[config.mk]
export PLATFORM = asap7
export DESIGN_NAME = ahb_slave_regfile
export DESIGN_NICKNAME = d
export VERILOG_FILES = /design/src/rtl/ahb_pkg.sv /design/src/rtl/ahb_slave_ctrl.sv /design/src/rtl/ahb_slave_regfile.sv
export SDC_FILE = /design/constraint.sdc
export NUM_CORES = 1
export LEC_CHECK = 0
export ABC_CLOCK_PERIOD_IN_PS = 260
export BUFFER_PORTS_ARGS = -buffer_cell BUFx2_ASAP7_75t_R
export CORE_MARGIN = 1
export CORE_UTILIZATION = 54
export CORNER = BC
export DETAILED_ROUTE_END_ITERATION = 10
export GPL_ROUTABILITY_DRIVEN = 0
export PLACE_DENSITY_LB_ADDON = 0.2
export SKIP_CTS_REPAIR_TIMING = 1
export SLEW_MARGIN = 15
export SYNTH_ARGS = -nofsm -noshare
export SYNTH_HDL_FRONTEND = slang
export SYNTH_SLANG_ARGS = --single-unit
[constraint.sdc]
# times in ps, capacitances in fF
create_clock -name HCLK -period 260 [get_ports HCLK]
set_clock_uncertainty 5 [all_clocks]
set_input_delay 52 -clock HCLK [delete_from_list [all_inputs] [get_ports HCLK]]
set_output_delay 52 -clock HCLK [all_outputs]
set_load 0.5 [all_outputs]
[src/rtl/ahb_pkg.sv]
// Shared AHB-Lite encodings, responder FSM states and the byte-lane mask helper
// used by the register-file responder.
package ahb_pkg;

    localparam logic [1:0] HTRANS_IDLE   = 2'b00;
    localparam logic [1:0] HTRANS_BUSY   = 2'b01;
    localparam logic [1:0] HTRANS_NONSEQ = 2'b10;
    localparam logic [1:0] HTRANS_SEQ    = 2'b11;

    localparam logic [2:0] HSIZE_BYTE = 3'b000;
    localparam logic [2:0] HSIZE_HALF = 3'b001;
    localparam logic [2:0] HSIZE_WORD = 3'b010;

    localparam logic HRESP_OKAY  = 1'b0;
    localparam logic HRESP_ERROR = 1'b1;

    typedef enum logic [2:0] {
        ST_IDLE      = 3'd0,
        ST_WAIT      = 3'd1,
        ST_OKAY_LAST = 3'd2,
        ST_ERR1      = 3'd3,
        ST_ERR2      = 3'd4
    } state_t;

    // Byte lanes touched by an aligned access of the given size.
    function automatic logic [3:0] lane_mask(input logic [1:0] addr_lo, input logic [2:0] size);
        logic [3:0] m;
        case (size)
            HSIZE_BYTE: m = 4'b0001 << addr_lo;
            HSIZE_HALF: m = addr_lo[1] ? 4'b1100 : 4'b0011;
            HSIZE_WORD: m = 4'b1111;
            default:    m = 4'b0000;
        endcase
        return m;
    endfunction

endpackage

[src/rtl/ahb_slave_ctrl.sv]
// Address-phase capture, transfer classification, response FSM and wait counter
// for the AHB-Lite register-file responder.
module ahb_slave_ctrl
    import ahb_pkg::*;
#(
    parameter logic [31:0] BASE_ADDR   = 32'h0000_0000,
    parameter int          NUM_RW      = 6,
    parameter int          NUM_RO      = 2,
    parameter int          WAIT_STATES = 0,
    parameter int          IDX_W       = 3
) (
    input  logic             i_clk,
    input  logic             i_rst_n,
    input  logic             i_hsel,
    input  logic [31:0]      i_haddr,
    input  logic [1:0]       i_htrans,
    input  logic             i_hwrite,
    input  logic [2:0]       i_hsize,
    input  logic             i_hready,
    output logic             o_hreadyout,
    output logic             o_hresp,
    output logic             o_wr_en,
    output logic             o_rd_en,
    output logic [IDX_W-1:0] o_idx,
    output logic [3:0]       o_mask
);

    localparam int NUM_REGS = NUM_RW + NUM_RO;

    state_t           r_state;
    logic             r_hreadyout;
    logic             r_hresp;
    logic [2:0]       r_wcnt;
    logic [IDX_W-1:0] r_idx;
    logic [1:0]       r_addr_lo;
    logic [2:0]       r_size;
    logic             r_write;

    logic             w_take;
    logic             w_err;
    logic [IDX_W-1:0] w_idx;
    logic             w_misaligned;
    logic             w_unused_ok;

    assign w_unused_ok = i_htrans[0];

    // A new address phase is only meaningful where the previous data phase is completing.
    assign w_take = i_hsel && i_hready && i_htrans[1] &&
                    (r_state != ST_WAIT) && (r_state != ST_ERR1);

    assign w_idx        = i_haddr[IDX_W+1:2];
    assign w_misaligned = ((i_hsize == HSIZE_HALF) && i_haddr[0]) ||
                          ((i_hsize == HSIZE_WORD) && (i_haddr[1:0] != 2'b00));
    assign w_err = (i_haddr[31:IDX_W+2] != BASE_ADDR[31:IDX_W+2]) ||
                   (32'(w_idx) >= NUM_REGS) ||
                   (i_hsize > HSIZE_WORD) ||
                   w_misaligned ||
                   (i_hwrite && (32'(w_idx) >= NUM_RW));

    always_ff @(posedge i_clk or negedge i_rst_n) begin
        if (!i_rst_n) begin
            r_state     <= ST_IDLE;
            r_hreadyout <= 1'b1;
            r_hresp     <= HRESP_OKAY;
            r_wcnt      <= 3'd0;
        end else begin
            case (r_state)
                ST_WAIT: begin
                    if (r_wcnt == 3'd0) begin
                        r_state     <= ST_OKAY_LAST;
                        r_hreadyout <= 1'b1;
                    end else begin
                        r_wcnt <= r_wcnt - 3'd1;
                    end
                end
                ST_ERR1: begin
                    r_state     <= ST_ERR2;
                    r_hreadyout <= 1'b1;
                    r_hresp     <= HRESP_ERROR;
                end
                default: begin
                    if (w_take && w_err) begin
                        r_state     <= ST_ERR1;
                        r_hreadyout <= 1'b0;
                        r_hresp     <= HRESP_ERROR;
                    end else if (w_take && (WAIT_STATES > 0)) begin
                        r_state     <= ST_WAIT;
                        r_hreadyout <= 1'b0;
                        r_hresp     <= HRESP_OKAY;
                        r_wcnt      <= 3'(WAIT_STATES - 1);
                    end else if (w_take) begin
                        r_state     <= ST_OKAY_LAST;
                        r_hreadyout <= 1'b1;
                        r_hresp     <= HRESP_OKAY;
                    end else begin
                        r_state     <= ST_IDLE;
                        r_hreadyout <= 1'b1;
                        r_hresp     <= HRESP_OKAY;
                    end
                end
            endcase
        end
    end

    // Transfer attributes are data; the FSM state alone qualifies them.
    always_ff @(posedge i_clk) begin
        if (w_take) begin
            r_idx     <= w_idx;
            r_addr_lo <= i_haddr[1:0];
            r_size    <= i_hsize;
            r_write   <= i_hwrite;
        end
    end

    assign o_hreadyout = r_hreadyout;
    assign o_hresp     = r_hresp;
    assign o_wr_en     = (r_state == ST_OKAY_LAST) && r_write;
    assign o_rd_en     = (r_state == ST_OKAY_LAST) && !r_write;
    assign o_idx       = r_idx;
    assign o_mask      = lane_mask(r_addr_lo, r_size);

endmodule

[src/rtl/ahb_slave_regfile.sv]
// AHB-Lite responder exposing NUM_RW control registers and NUM_RO live status
// registers as a bank of 32-bit words.
module ahb_slave_regfile
    import ahb_pkg::*;
#(
    parameter logic [31:0] BASE_ADDR   = 32'h0000_0000,
    parameter int          NUM_RW      = 6,
    parameter int          NUM_RO      = 2,
    parameter int          WAIT_STATES = 0
) (
    input  logic                     HCLK,
    input  logic                     HRESETN,
    input  logic                     HSEL,
    input  logic [31:0]              HADDR,
    input  logic [1:0]               HTRANS,
    input  logic                     HWRITE,
    input  logic [2:0]               HSIZE,
    input  logic [2:0]               HBURST,
    input  logic [3:0]               HPROT,
    input  logic [31:0]              HWDATA,
    input  logic                     HREADY,
    output logic                     HREADYOUT,
    output logic                     HRESP,
    output logic [31:0]              HRDATA,
    output logic [32*NUM_RW-1:0]     reg_o,
    input  logic [32*NUM_RO-1:0]     ro_i,
    output logic [NUM_RW-1:0]        wr_pulse_o
);

    localparam int NUM_REGS = NUM_RW + NUM_RO;
    localparam int IDX_W    = (NUM_REGS > 1) ? $clog2(NUM_REGS) : 1;

    logic             w_wr_en;
    logic             w_rd_en;
    logic [IDX_W-1:0] w_idx;
    logic [3:0]       w_mask;
    logic [31:0]      w_rdata;
    logic             w_unused_ok;

    logic [31:0]       r_regs [NUM_RW];
    logic [NUM_RW-1:0] r_wr_pulse;

    assign w_unused_ok = ^{HBURST, HPROT};

    ahb_slave_ctrl #(
        .BASE_ADDR   (BASE_ADDR),
        .NUM_RW      (NUM_RW),
        .NUM_RO      (NUM_RO),
        .WAIT_STATES (WAIT_STATES),
        .IDX_W       (IDX_W)
    ) u_ctrl (
        .i_clk       (HCLK),
        .i_rst_n     (HRESETN),
        .i_hsel      (HSEL),
        .i_haddr     (HADDR),
        .i_htrans    (HTRANS),
        .i_hwrite    (HWRITE),
        .i_hsize     (HSIZE),
        .i_hready    (HREADY),
        .o_hreadyout (HREADYOUT),
        .o_hresp     (HRESP),
        .o_wr_en     (w_wr_en),
        .o_rd_en     (w_rd_en),
        .o_idx       (w_idx),
        .o_mask      (w_mask)
    );

    // Commit on the edge that closes the OKAY data phase, lane by lane.
    always_ff @(posedge HCLK or negedge HRESETN) begin
        if (!HRESETN) begin
            for (int i = 0; i < NUM_RW; i++) r_regs[i] <= 32'd0;
            r_wr_pulse <= '0;
        end else begin
            for (int i = 0; i < NUM_RW; i++) begin
                r_wr_pulse[i] <= w_wr_en && (32'(w_idx) == i);
                if (w_wr_en && (32'(w_idx) == i)) begin
                    for (int b = 0; b < 4; b++) begin
                        if (w_mask[b]) r_regs[i][8*b +: 8] <= HWDATA[8*b +: 8];
                    end
                end
            end
        end
    end

    always_comb begin
        w_rdata = 32'd0;
        if (w_rd_en) begin
            for (int i = 0; i < NUM_RW; i++) begin
                if (32'(w_idx) == i) w_rdata = r_regs[i];
            end
            for (int j = 0; j < NUM_RO; j++) begin
                if (32'(w_idx) == NUM_RW + j) w_rdata = ro_i[32*j +: 32];
            end
        end
    end

    for (genvar g = 0; g < NUM_RW; g++) begin : g_reg_out
        assign reg_o[32*g +: 32] = r_regs[g];
    end

    assign HRDATA     = w_rdata;
    assign wr_pulse_o = r_wr_pulse;

endmodule

# After elaboration in Yosys (flattened, before gate mapping)
# Index checks and enable logic that the tools add are counted.
# Widths: inputs -> output; s select.
[totals]
register_bits = 215
inputBits = 145
output_inout_bits = 232
[op_classes]
addsub = 1
order_cmp = 2
n_eq_ne = 17
shifts = 1
mux = 20
bitwise_logic = 1
reduce_logical = 51
[ops]
columns = ["operator", "count"]
rows = [
  ["$mux 32", 9],
  ["$reduce_and 2->1", 25],
  ["$reduce_bool 27->1", 1],
  ["$eq 3x2->1 const B", 6],
  ["$logic_and 1x1->1", 16],
  ["$eq 3x1->1 const B", 4],
  ["$eq 3x3->1 const B", 4],
  ["$pmux 4 s3", 1],
  ["$logic_not 3->1", 3],
  ["$mux 3", 2],
  ["$pmux 3 s2", 1],
  ["$logic_or 1x1->1", 4],
  ["$mux 4", 1],
  ["$pmux 1 s2", 2],
  ["$shl 1x2->4 const A", 1],
  ["$ge 3x3->1 const B", 1],
  ["$gt 3x2->1 const B", 1],
  ["$mux 1", 3],
  ["$ne 3x1->1 const B", 1],
  ["$ne 3x2->1 const B", 1],
  ["$sub 3x1->3 const B", 1],
  ["$mux 2", 1],
  ["$ne 2x1->1 const B", 1],
  ["$reduce_bool 2->1", 1],
  ["other kinds (2)", 2],
]

# Longest topological paths before layout
# Gate-level depths: netlist of run 1.
[logic_depth]
ltp_word = 10
mapped_depth = 8

# Cells and area by module
# A second synthesis of run 1 with hierarchy kept.
[hier_totals]
cells_unflattened = 1325
hier_area_um2 = 178.853
[modules_own_cells]
columns = ["module", "n_inst", "cells_each", "area_each_um2"]
rows = [
  ["ahb_slave_regfile", 1, 1226, 165.775],
  ["ahb_slave_ctrl", 1, 99, 13.078],
]

# Least setup slack after synthesis of run 1
# No wires, ideal clock.
[synth_timing]
path_type = "register to output"
start = "register u_ctrl.r_idx[1] (netlist: u_ctrl.o_idx[1])"
end = "output port HRDATA[28]"
arrival_ps = 191.6
required_ps = 203.0
slack_ps = 11.4
stages_incl_launch_ff = 8
n_path_buf = 2
cell_sequence = "DFFHQNx1 INVx1 NAND2x1 BUFx3 BUFx3 OA222x2 NAND2x1 OA211x2"
[synth_between]
elab_chain_len = 10
word_cells_on_any_way = 17
cone_classes = "7 x eq/ne; 9 x mux; 1 x reduce/logical"
[synth_lines]
columns = ["item", "line_no", "source"]
rows = [
  ["start: declaration", "ahb_slave_ctrl.sv:34", "logic [IDX_W-1:0] r_idx;"],
  ["start signal: assignment", "ahb_slave_ctrl.sv:108", "r_idx <= w_idx;"],
  ["$logic_not 3->1", "ahb_slave_regfile.sv:89", "if (32'(w_idx) == i) w_rdata = r_regs[i];"],
  ["$mux 32 (6 in series)", "ahb_slave_regfile.sv:89", ""],
  ["$mux 32", "ahb_slave_regfile.sv:92", "if (32'(w_idx) == NUM_RW + j) w_rdata = ro_i[32*j +: 32];"],
  ["$mux 32 *", "ahb_slave_regfile.sv:92", ""],
  ["$mux 32 *", "ahb_slave_regfile.sv:87", "if (w_rd_en) begin"],
  ["end: declaration", "ahb_slave_regfile.sv:24", "output logic [31:0] HRDATA,"],
]
# Every way passes the cells marked *; elsewhere a longest branch is shown, timed or not.

# Worst setup path after layout of run 1
[layout_timing]
start = "register u_ctrl.r_idx[2] (netlist: u_ctrl.o_idx[2])"
end = "output port HRDATA[2]"
# The elaborated chain is that of the path after synthesis.

==> metrics.yaml, run 1 <==
cts.sinks: 215
crit_chain: "AND2x4 -> NAND2x2 -> BUFx6f -> OA222x2 -> NAND2x1 -> OA211x2 -> BUFx3"
whs_ps: 5.04
wl_m4_um: 880
die_area_um2: 397
crit_buf_inv: 2
setup_viol: 49
hold_viol: 0
utilization_pct: 71.0
pwr-share-comb_pct: 42.3
clk_latency_ps: 73
drc: 0
wl_m3_mm: 2.34
setup_ws_ps: -62.3
worstSetupEndpointType: "primary output"
cp_data_required_time_ps: 203
maxSlewViolCount: 0
drt-m2-wl_mm: 1.51
postSynthAreaPerCell_um2: 0.138
violations: "setup timing"
areaGrowthSynthToFinish_pct: 30.3
grt_max_degree: 48
finalCritPeriodShare_pct: 124
wl_mm: 4.98
fin_setup_tns_ps: -1882
clk_path_buf_depth: 3
design_area_um2: 226
num_antenna_cells: 0
overflow: 0
power.leakage_nw: 119
max_cap_viol_count: 0
clk_pin_slew_ps: 13
grt_util_all_layers_pct: 14.3
swShare_pct: 34.5
peakVddDrop_mv: 5.76
r2r_cells: 8
grt_pass1_vias: 13190
whs_path_depth: 3
synth.distinct_cells: 34
drive_above_1_share_pct: 44.6
synth_area_um2: 174
rows: 66
fmax_mhz: 3100
cts_buffers: 25
p_sw_mw: 1.70
slowest_delay_ps: 59
path_depth: 7
crit_family: "flip-flops"
synth.ff_latch_count: 215
initial_core_util_pct: 54.5
cpMaxStageDelayCell: "DFFHQNx2"
via_count: 14852
drt_first_pass_iters: 4
dp.cells: 1939
synth_flop_cell: "DFFASRHQNx1"
via_per_inst: 7.21
r2r_slack_ps: -4
drt_iter0_markers: 344
p_int_mw: 3.24
cts_tree: "built"
die_y_um: 19.9
rsz0062_at_grt: "yes"
htreeDepth: 1
final_common_cell: "BUFx2"
worst-path-max-fanout: 8
yosysWarnings: 1
grt_pass1_wl_mm: 7.09
worstMarginPinSlew_ps: 161
p_seq_share_pct: 37.4
clockPowerShare_pct: 20.3
final_cell_mix: "409 x BUFx2, 228 x INVx1, 206 x DFFASRHQNx1, 206 x TIEHIx1, 191 x OA21x2"
synthCells: 1261
wire_per_inst_um: 2.42
io_buffers: 368
yosysSeqAreaShare_pct: 46.5
finalCriticalPeriod_ps: 322
coreArea_um2: 319
ios: 377
power_density_nw_per_um2: 21800
status: "finished, violations left"
dpl-instance-area_um2: 212
startpoint_type: "flop"
final_cells: 2059
path_class: "flop to primary output"
relSlewSlack_pct: 49.6
worst_ep_arrival_time_ps: 265
ant_nets: 0
hpwlAfterDp_mm: 3.61
fp.dieW_um: 19.9
hold_class: "primary input to flop"
cts.root.buffer_cell: "BUFx4"
nets: 2056
synthArstFlopShare_pct: 95.8
logic make-up after synthesis:
group           count (synthesis)  synth area share (%)
flops                         215                  46.5
other cells                     1                0.0252
buf+inv                       314                  10.1
compound gates                419                  27.2
simple gates                  312                  16.2
final timing paths:
kind | end | startpoint
setup / recovery | HRDATA[2] | u_ctrl.o_idx[2]
hold / removal | u_ctrl.o_idx[2] | HADDR[4]
setup reg to reg | reg_o[7] | u_ctrl.o_idx[2]
hold reg to reg | u_ctrl.o_hreadyout | u_ctrl.o_hreadyout
max in group asynchronous | reg_o[35] | HRESETN
min in group asynchronous | reg_o[123] | HRESETN
state kept, by name, indices dropped and copies added (netlist names):
name / flops
u_ctrl.o_hreadyout: 1
reg_o: 192
u_ctrl.r_size: 3
wr_pulse_o: 6
u_ctrl.r_write: 1
u_ctrl.r_wcnt: 3
u_ctrl.o_hresp: 1
u_ctrl.r_state: 3
u_ctrl.r_addr_lo: 2
u_ctrl.o_idx: 3
power groups by stage:
stage	logic, mW	registers [mW]	clock network, mW
global route	2.18	1.87	1.04
finish	2.09	1.85	1.00
floorplan	1.33	1.80	0
global placement	1.96	1.85	0
CTS	1.99	1.84	1.00
detailed placement	1.98	1.86	0
per-layer routing:
layer,up-vias,GRT usage (%),part of all wire (%)
M3,1446,28.1,47
M1,5274,-,-
M6,2,0,0
M4,244,5.21,18
M2,7882,32.8,30
M7,-,0,0.040
M5,4,4.34,4.9
cell type report:
cell class                      count  area, um^2
Tap cell                          132        3.85
Timing Repair Buffer              496        39.9
Clock buffer                       41        5.88
Multi-Input combinational cell    732        76.0
Fill cell                        1710        92.4
Sequential cell                   215        80.8
Clock inverter                      2       0.175
Inverter                          235        10.5
Tie cell                          206        9.01
synth_stat cells, types with 10 or more instances:
| cell | number | area, um^2 |
|---|---|---|
| INVx1 | 232 | 10.1 |
| DFFASRHQNx1 | 206 | 78.1 |
| OA21x2 | 191 | 19.5 |
| NAND2x1 | 169 | 14.8 |
| AO21x1 | 73 | 6.39 |
| BUFx2 | 42 | 3.06 |
| OR3x1 | 38 | 3.32 |
| AND3x1 | 33 | 2.89 |
| AOI21x1 | 32 | 3.73 |
| OA211x2 | 32 | 3.73 |
| OA222x2 | 32 | 5.60 |
| OAI21x1 | 31 | 3.62 |
| BUFx3 | 24 | 2.10 |
| NOR2x1 | 21 | 1.84 |
| OR2x2 | 19 | 1.66 |
| OA22x2 | 11 | 1.60 |
| AO221x1 | 10 | 1.46 |
| OR4x1 | 10 | 1.02 |
worst register-to-register path: stages, from the launching register on:
cell,delay (ps)
DFFHQNx2,57
BUFx3,22
NAND3x2,9
BUFx6f,16
BUFx6f,16
OR4x2,42
AO211x2,40
NAND2x1,22
OA21x2,17
through the flow:
step | power (mW) | setup WS (ps)
after floorplan | 3.12 | 11.4
after detailed placement | 3.84 | -0.278
after CTS | 4.83 | -78.5
after global routing | 5.08 | -70.8
after global placement | 3.81 | 0.467
final | 4.94 | -62.3
Note: power is estimated with default switching activity, not from simulation.
==> run 2, diff against run 1 <==
--- a/config.mk
+++ b/config.mk
@@ -5,10 +5,12 @@
 export SDC_FILE = /design/constraint.sdc
 export NUM_CORES = 1
 export LEC_CHECK = 0
+export ABC_AREA = 1
 export ABC_CLOCK_PERIOD_IN_PS = 260
 export BUFFER_PORTS_ARGS = -buffer_cell BUFx2_ASAP7_75t_R
+export CAP_MARGIN = 40
 export CORE_MARGIN = 1
-export CORE_UTILIZATION = 54
+export CORE_UTILIZATION = 55
 export CORNER = BC
 export DETAILED_ROUTE_END_ITERATION = 10
 export GPL_ROUTABILITY_DRIVEN = 0
==> metrics.yaml, run 2 <==
cpMaxStageDelayCell: "DFFHQNx2"
status: "finished, violations left"
synth_top_area_cell: "DFFASRHQNx1"
hold_class: "primary input to flop"
worstSetupEndpointType: "primary output"
max_cap_viol_count: 0  # unchanged
drc: 0  # unchanged
p_int_mw: 3.13  # -3.4%
peakVddDrop_mv: 5.76  # -0.14%
grt_util_all_layers_pct: 14.1  # -0.22 points
ios: 377  # unchanged
hpwlAfterDp_mm: 3.96  # +9.6%
num_antenna_cells: 0  # unchanged
final_cells: 2217  # +7.7%
yosysWarnings: 1  # unchanged
ant_nets: 0  # unchanged
yosysMostFrequentCell: "OAI21x1"
fillCellCount: 1986  # +16%
hold_viol: 0  # unchanged
min_from: "HADDR[0]"
r2r_cells: 7  # -1
synth.ff_latch_count: 215  # unchanged
largest_register_ffs: 192  # unchanged
seq_area_um2: 80.7  # about the same
clk_latency_ps: 74  # about the same
cts.sinks: 215  # unchanged
initial_core_util_pct: 55.9  # +1.4 points
nets: 2205  # +7.2%
path_class: "flop to primary output"
p_total_mw: 5.10  # +3.2%
htreeDepth: 1  # unchanged
p_seq_share_pct: 33.9  # -3.5 points
multi_input_area_um2: 99.6  # +31%
clk_path_buf_depth: 3  # unchanged
die_area_um2: 447  # +13%
violations: "setup timing"
whs_path_depth: 4  # +1
power_density_nw_per_um2: 20400  # -6.7%
setup_viol: 32  # -35%
finalCritPeriodShare_pct: 119  # -5.0 points
wl_mm: 5.36  # +7.8%
clockPowerShare_pct: 20.6  # +0.3 points
worstMarginPinSlew_ps: 126  # -35.5 ps
final_common_cell: "BUFx2"
worst-path-max-fanout: 17  # +9
coreArea_um2: 360  # +13%
synth_flop_cell: "DFFASRHQNx1"
synth_top_area_share_pct: 38.8  # -6.2 points
final_cell_mix: "396 x BUFx2, 294 x OAI21x1, 268 x INVx1"
fp.dieW_um: 21.1  # +6.1%
wire_per_inst_um: 2.42  # about the same
areaGrowthSynthToFinish_pct: 24.1
r2r-start: "u_ctrl.r_state[1]"
synthTopCellsByCount: "294 x OAI21x1, 272 x INVx1, 206 x DFFASRHQNx1, 142 x NAND2x1, 107 x NAND3x1"
via_count: 16085  # +8.3%
yosysSeqAreaShare_pct: 40.1  # -6.4 points
slowest_delay_ps: 53  # -6 ps
min_to: "u_ctrl.r_addr_lo[0]"
crit_chain: "BUFx3 -> AND3x4 -> BUFx12f -> AO22x1 -> NOR2x1 -> AOI21x1 -> BUFx2"
startpoint_type: "flop"
cts_buffers: 25  # unchanged
power.leakage_nw: 141  # +18%
io_buffers: 368  # unchanged
overflow: 0  # unchanged
grt_pass1_vias: 14551  # +10%
rsz0062_at_grt: "yes"
drt_iter0_markers: 333  # -3.2%
utilization_pct: 69.4  # -1.6 points
r2r_end: "reg_o[148]"
synth_area_leaders: "DFFASRHQNx1 39%, OAI21x1 17%, NAND3x1 8.5%, NAND2x1 6.2%, INVx1 5.9%"
synthArstFlopShare_pct: 95.8  # unchanged
drt_first_pass_iters: 5  # +1
finalCriticalPeriod_ps: 309  # -12.9 ps
via_per_inst: 7.26  # +0.58%
synth_area_um2: 201  # +16%
relSlewSlack_pct: 60.7  # +11 points
postSynthAreaPerCell_um2: 0.137  # -0.31%
cts_tree: "built"
pwr-share-comb_pct: 45.6  # +3.3 points
synth.distinct_cells: 28  # -18%
p_sw_mw: 1.97  # +16%
fmax_mhz: 3230  # +4.2%
grt_pass1_wl_mm: 8.07  # +14%
rows: 70  # +6.1%
setup_ws_ps: -49.4  # +12.9 ps
swShare_pct: 38.6  # +4.2 points
worst_ep_arrival_time_ps: 252  # -13 ps
r2r_slack_ps: 13  # +16 ps
die_y_um: 21.1  # +6.1%
drive_above_1_share_pct: 27.9  # -17 points
grt_max_degree: 55  # +15%
clk_pin_slew_ps: 12  # about the same
maxSlewViolCount: 0  # unchanged
dp.cells: 2132  # +10%
synthCells: 1468  # +16%
cts.root.buffer_cell: "BUFx4"
cp_data_required_time_ps: 203  # about the same
## run 2: critical path: cells and delay by family, from the launching register on
kind / cells / cell delay (ps)
buffers and inverters: 3 / 51
flip-flops: 1 / 53
AO/OA/AOI/OAI: 2 / 32
AND/OR/NAND/NOR: 2 / 35
## run 2: power by group through the flow
| stage | clock network (mW) | registers [mW] | logic, mW |
|---|---|---|---|
| 2_1_floorplan | 0 | 1.75 | 1.64 |
| 3_5_place_dp | 0 | 1.75 | 2.25 |
| 4_1_cts | 1.05 | 1.72 | 2.26 |
| 3_3_place_gp | 0 | 1.75 | 2.22 |
| 6_report | 1.05 | 1.73 | 2.32 |
| 5_1_grt | 1.09 | 1.74 | 2.43 |
## run 2: final cells by class
class	instances	area share, %
multi-input combinational	863	39.9
timing repair buffer	465	14.9
tie	206	3.60
clock inverter	1	0.0292
inverter	284	5.14
sequential	215	32.3
clock buffer	43	2.52
tap	140	1.63
## run 2: kinds of logic after synthesis
kind of cell,after synthesis,share of synthesized area [%]
compound gates,487,28.3
xor+xnor,1,0.0796
buf+inv,389,10.8
flops,215,40.1
other cells,1,0.0217
simple gates,375,20.7
## run 2: worst max path at each step
stage                               start         end  slack [ps]  depth (start not counted)
after global routing      u_ctrl.o_idx[1]   HRDATA[7]         -58                          9
after floorplan           u_ctrl.o_idx[1]  HRDATA[11]          31                          8
after detailed placement  u_ctrl.o_idx[0]  HRDATA[16]          18                          7
after CTS                 u_ctrl.o_idx[0]  HRDATA[16]         -61                          7
after global placement    u_ctrl.o_idx[0]  HRDATA[17]          21                          7
final                     u_ctrl.o_idx[0]  HRDATA[16]         -49                          7
## run 2: through the flow
step	instance area, um^2	TNS [ps]	setup WS [ps]	hold slack [ps]
6_report	250	-1437	-49.4	1.28
5_1_grt	250	-1695	-58.0	0.212
4_1_cts	245	-1848	-61.0	-19.6
3_5_place_dp	238	0	17.9	35.5
3_3_place_gp	238	0	21.1	34.7
2_1_floorplan	210	0	30.9	21.2
## run 2: per-layer routing
metal	wire length [um]	vias up	GRT usage, %
M5	190	2	3.39
M7	0	-	0
M3	2660	1350	28.9
M2	1730	8769	32.7
M6	0	0	0
M4	785	243	3.81
M1	-	5721	-
==> run 3, diff against run 2 <==
--- a/config.mk
+++ b/config.mk
@@ -19,4 +19,6 @@
 export SLEW_MARGIN = 15
 export SYNTH_ARGS = -nofsm -noshare
 export SYNTH_HDL_FRONTEND = slang
+export SYNTH_HIERARCHICAL = 1
+export SYNTH_MINIMUM_KEEP_SIZE = 0
 export SYNTH_SLANG_ARGS = --single-unit
==> metrics.yaml, run 3 <==
die_y_um: 20.3  # -3.8%
r2r-start: "u_ctrl/o_idx[0]"
ios: 377  # unchanged
synth_top_area_cell: "DFFASRHQNx1"
htreeDepth: 1  # unchanged
p_sw_mw: 1.39  # -29%
status: "finished, violations left"
cp-endpoint: "HRDATA[15]"
power.leakage_nw: 116  # -17%
initial_core_util_pct: 56.0  # +0.065 points
startpoint_type: "flop"
via_count: 15120  # -6.0%
final_common_cell: "BUFx2"
nets: 2205  # unchanged
fp.dieW_um: 20.3  # -3.8%
peakVddDrop_mv: 6.15  # +6.9%
via_per_inst: 6.84  # -5.8%
crit_family: "buffers and inverters"
worst_ep_arrival_time_ps: 264  # +12 ps
finalCritPeriodShare_pct: 123  # +4.4 points
pwr-share-comb_pct: 37.6  # -8.0 points
hold_class: "primary input to asynchronous set/reset pin"
areaGrowthSynthToFinish_pct: 29.5
cts.sinks: 215  # unchanged
fin_setup_tns_ps: -1813  # -376 ps
synth_area_leaders: "DFFASRHQNx1 42%, NOR2x1 13%, AO21x1 10%, INVx1 6.2%, NAND3x1 5.1%"
clockPowerShare_pct: 27.4  # +6.8 points
dpl-instance-area_um2: 226  # -5.2%
wire_per_inst_um: 2.28  # -5.7%
r2r_slack_ps: 3  # -10 ps
die_area_um2: 413  # -7.5%
yosysSeqAreaShare_pct: 43.7  # +3.6 points
p_seq_share_pct: 34.9  # +1.0 points
worstSetupEndpointType: "primary output"
clk_latency_ps: 72  # -2 ps
fmax_mhz: 3120  # -3.6%
synth.ff_latch_count: 215  # unchanged
synth_area_um2: 185  # -8.2%
relSlewSlack_pct: 40.7  # -20 points
synthTopCellsByCount: "271 x NOR2x1, 262 x INVx1, 215 x AO21x1, 206 x DFFASRHQNx1, 68 x NAND2x1"
rsz0062_at_grt: "yes"
clk_pin_slew_ps: 13  # about the same
crit_start: "u_ctrl/o_idx[1]"
path_depth: 9  # +2
power_density_nw_per_um2: 16300  # -20%
synthArstFlopShare_pct: 95.8  # unchanged
max_cap_viol_count: 0  # unchanged
io_buffers: 368  # unchanged
postSynthAreaPerCell_um2: 0.133  # -3.3%
grt_pass1_vias: 13494  # -7.3%
whs_ps: -1.77  # -3.05 ps
clk_path_buf_depth: 3  # unchanged
setup_ws_ps: -60.9  # -11.5 ps
num_antenna_cells: 0  # unchanged
crit_buf_inv: 4  # +1
largest_register_ffs: 192  # unchanged
r2r_cells: 9  # +2
design_area_um2: 239  # -4.3%
wl_m4_um: 817  # +4.1%
ant_nets: 0  # unchanged
grt_max_degree: 57  # +3.6%
drt_iter0_markers: 295  # -11%
utilization_pct: 72.5  # +3.1 points
fillCellCount: 1790  # -9.9%
synthCells: 1393  # -5.1%
drt_first_pass_iters: 5  # unchanged
final_cell_mix: "430 x BUFx2, 270 x NOR2x1, 257 x INVx1"
place_ws_ps: 7.19  # -10.7 ps
synth.distinct_cells: 26  # -7.1%
grt_pass1_wl_mm: 7.35  # -9.0%
grt_util_all_layers_pct: 14.2  # +0.098 points
worstMarginPinSlew_ps: 190  # +63.8 ps
synth_flop_cell: "DFFASRHQNx1"
crit_chain: "INVx2 -> BUFx6f -> NOR2x2 -> BUFx3 -> NAND3x1 -> NAND2x1 -> NOR3x1 -> AOI21x1 -> BUFx2"
hold_viol: 5  # +5
cts.root.buffer_cell: "BUFx4"
cpMaxStageDelayCell: "DFFHQNx1"
p_int_mw: 2.50  # -20%
hpwlAfterDp_mm: 3.91  # -1.2%
cts_tree: "built"
path_class: "flop to primary output"
yosysWarnings: 33  # +32
r2r_end: "reg_o[128]"
finalCriticalPeriod_ps: 321  # +11.5 ps
rows: 67  # -4.3%
cp_data_required_time_ps: 203  # about the same
cts_buffers: 24  # -4.0%
wl_m3_mm: 2.47  # -6.9%
swShare_pct: 35.7  # -2.9 points
violations: "hold timing, setup timing"
drc: 0  # unchanged
synth_top_area_share_pct: 42.3  # +3.5 points
overflow: 0  # unchanged
drive_above_1_share_pct: 30.6  # +2.6 points
worst-path-max-fanout: 7  # -10
yosysMostFrequentCell: "NOR2x1"
maxSlewViolCount: 0  # unchanged
drt-m2-wl_mm: 1.54  # -11%
slowest_delay_ps: 45  # -8 ps
wl_mm: 5.05  # -5.9%
coreArea_um2: 330  # -8.4%
setup_viol: 32  # unchanged
## run 3: cell type report
type / instances / area, um^2 / share of cell area [%]
Clock buffer: 43 / 6.49 / 2.71
Clock inverter: 1 / 0.0729 / 0.0305
Inverter: 268 / 11.9 / 4.97
Multi-Input combinational cell: 836 / 87.0 / 36.4
Sequential cell: 215 / 80.7 / 33.7
Tap cell: 134 / 3.91 / 1.63
Tie cell: 206 / 9.01 / 3.77
Timing Repair Buffer: 509 / 40.2 / 16.8
## run 3: worst min-delay path by stage
stage,start,cells after the start,to
after floorplan,HRESETN,0,u_ctrl/o_hreadyout
after global placement,u_ctrl/r_wcnt[2],1,u_ctrl/r_wcnt[2]
after detailed placement,u_ctrl/r_wcnt[2],1,u_ctrl/r_wcnt[2]
after CTS,HWDATA[30],2,reg_o[126]
after global routing,HRESETN,2,reg_o[152]
final,HRESETN,2,reg_o[152]
## run 3: power by group through the flow
| stage | registers [mW] | clock network, mW | logic (mW) |
|---|---|---|---|
| 2_1_floorplan | 1.37 | 0 | 0.918 |
| 3_3_place_gp | 1.38 | 0 | 1.39 |
| 3_5_place_dp | 1.38 | 0 | 1.40 |
| 4_1_cts | 1.36 | 1.07 | 1.41 |
| 5_1_grt | 1.37 | 1.11 | 1.52 |
| 6_report | 1.36 | 1.07 | 1.47 |
## run 3: logic make-up after synthesis
kind of cell              synth area share [%]
buffers and inverters                     9.51
AOI/OAI and AO/OA                         20.4
other                                   0.0473
DFF                                       43.7
and+or+nand+nor                           26.3
xor gates and xnor gates                0.0868
## run 3: metrics by stage
stage | std cells | power, mW
2_1_floorplan | 1597 | 2.29
3_3_place_gp | 2092 | 2.77
3_5_place_dp | 2092 | 2.78
4_1_cts | 2136 | 3.84
5_1_grt | 2212 | 4.00
6_report | 2212 | 3.89
## run 3: routing by layer
metal  track usage, %  share of wire [%]  vias to the layer above
M7                  0                  0                        -
M2               31.6                 31                     8053
M4               4.60                 16                      239
M3               30.0                 49                     1327
M6                  0                  0                        0
M5               3.05                4.2                        2
M1                  -                  -                     5499
## run 3: worst reg2reg max path, stage by stage, from the launching register on
cell	delay [ps]
DFFHQNx1	41
INVx2	14
BUFx6f	18
NOR2x2	24
NAND2x2	25
BUFx6f	18
BUFx6f	13
NOR2x2	17
NAND2x2	38
AO21x1	29
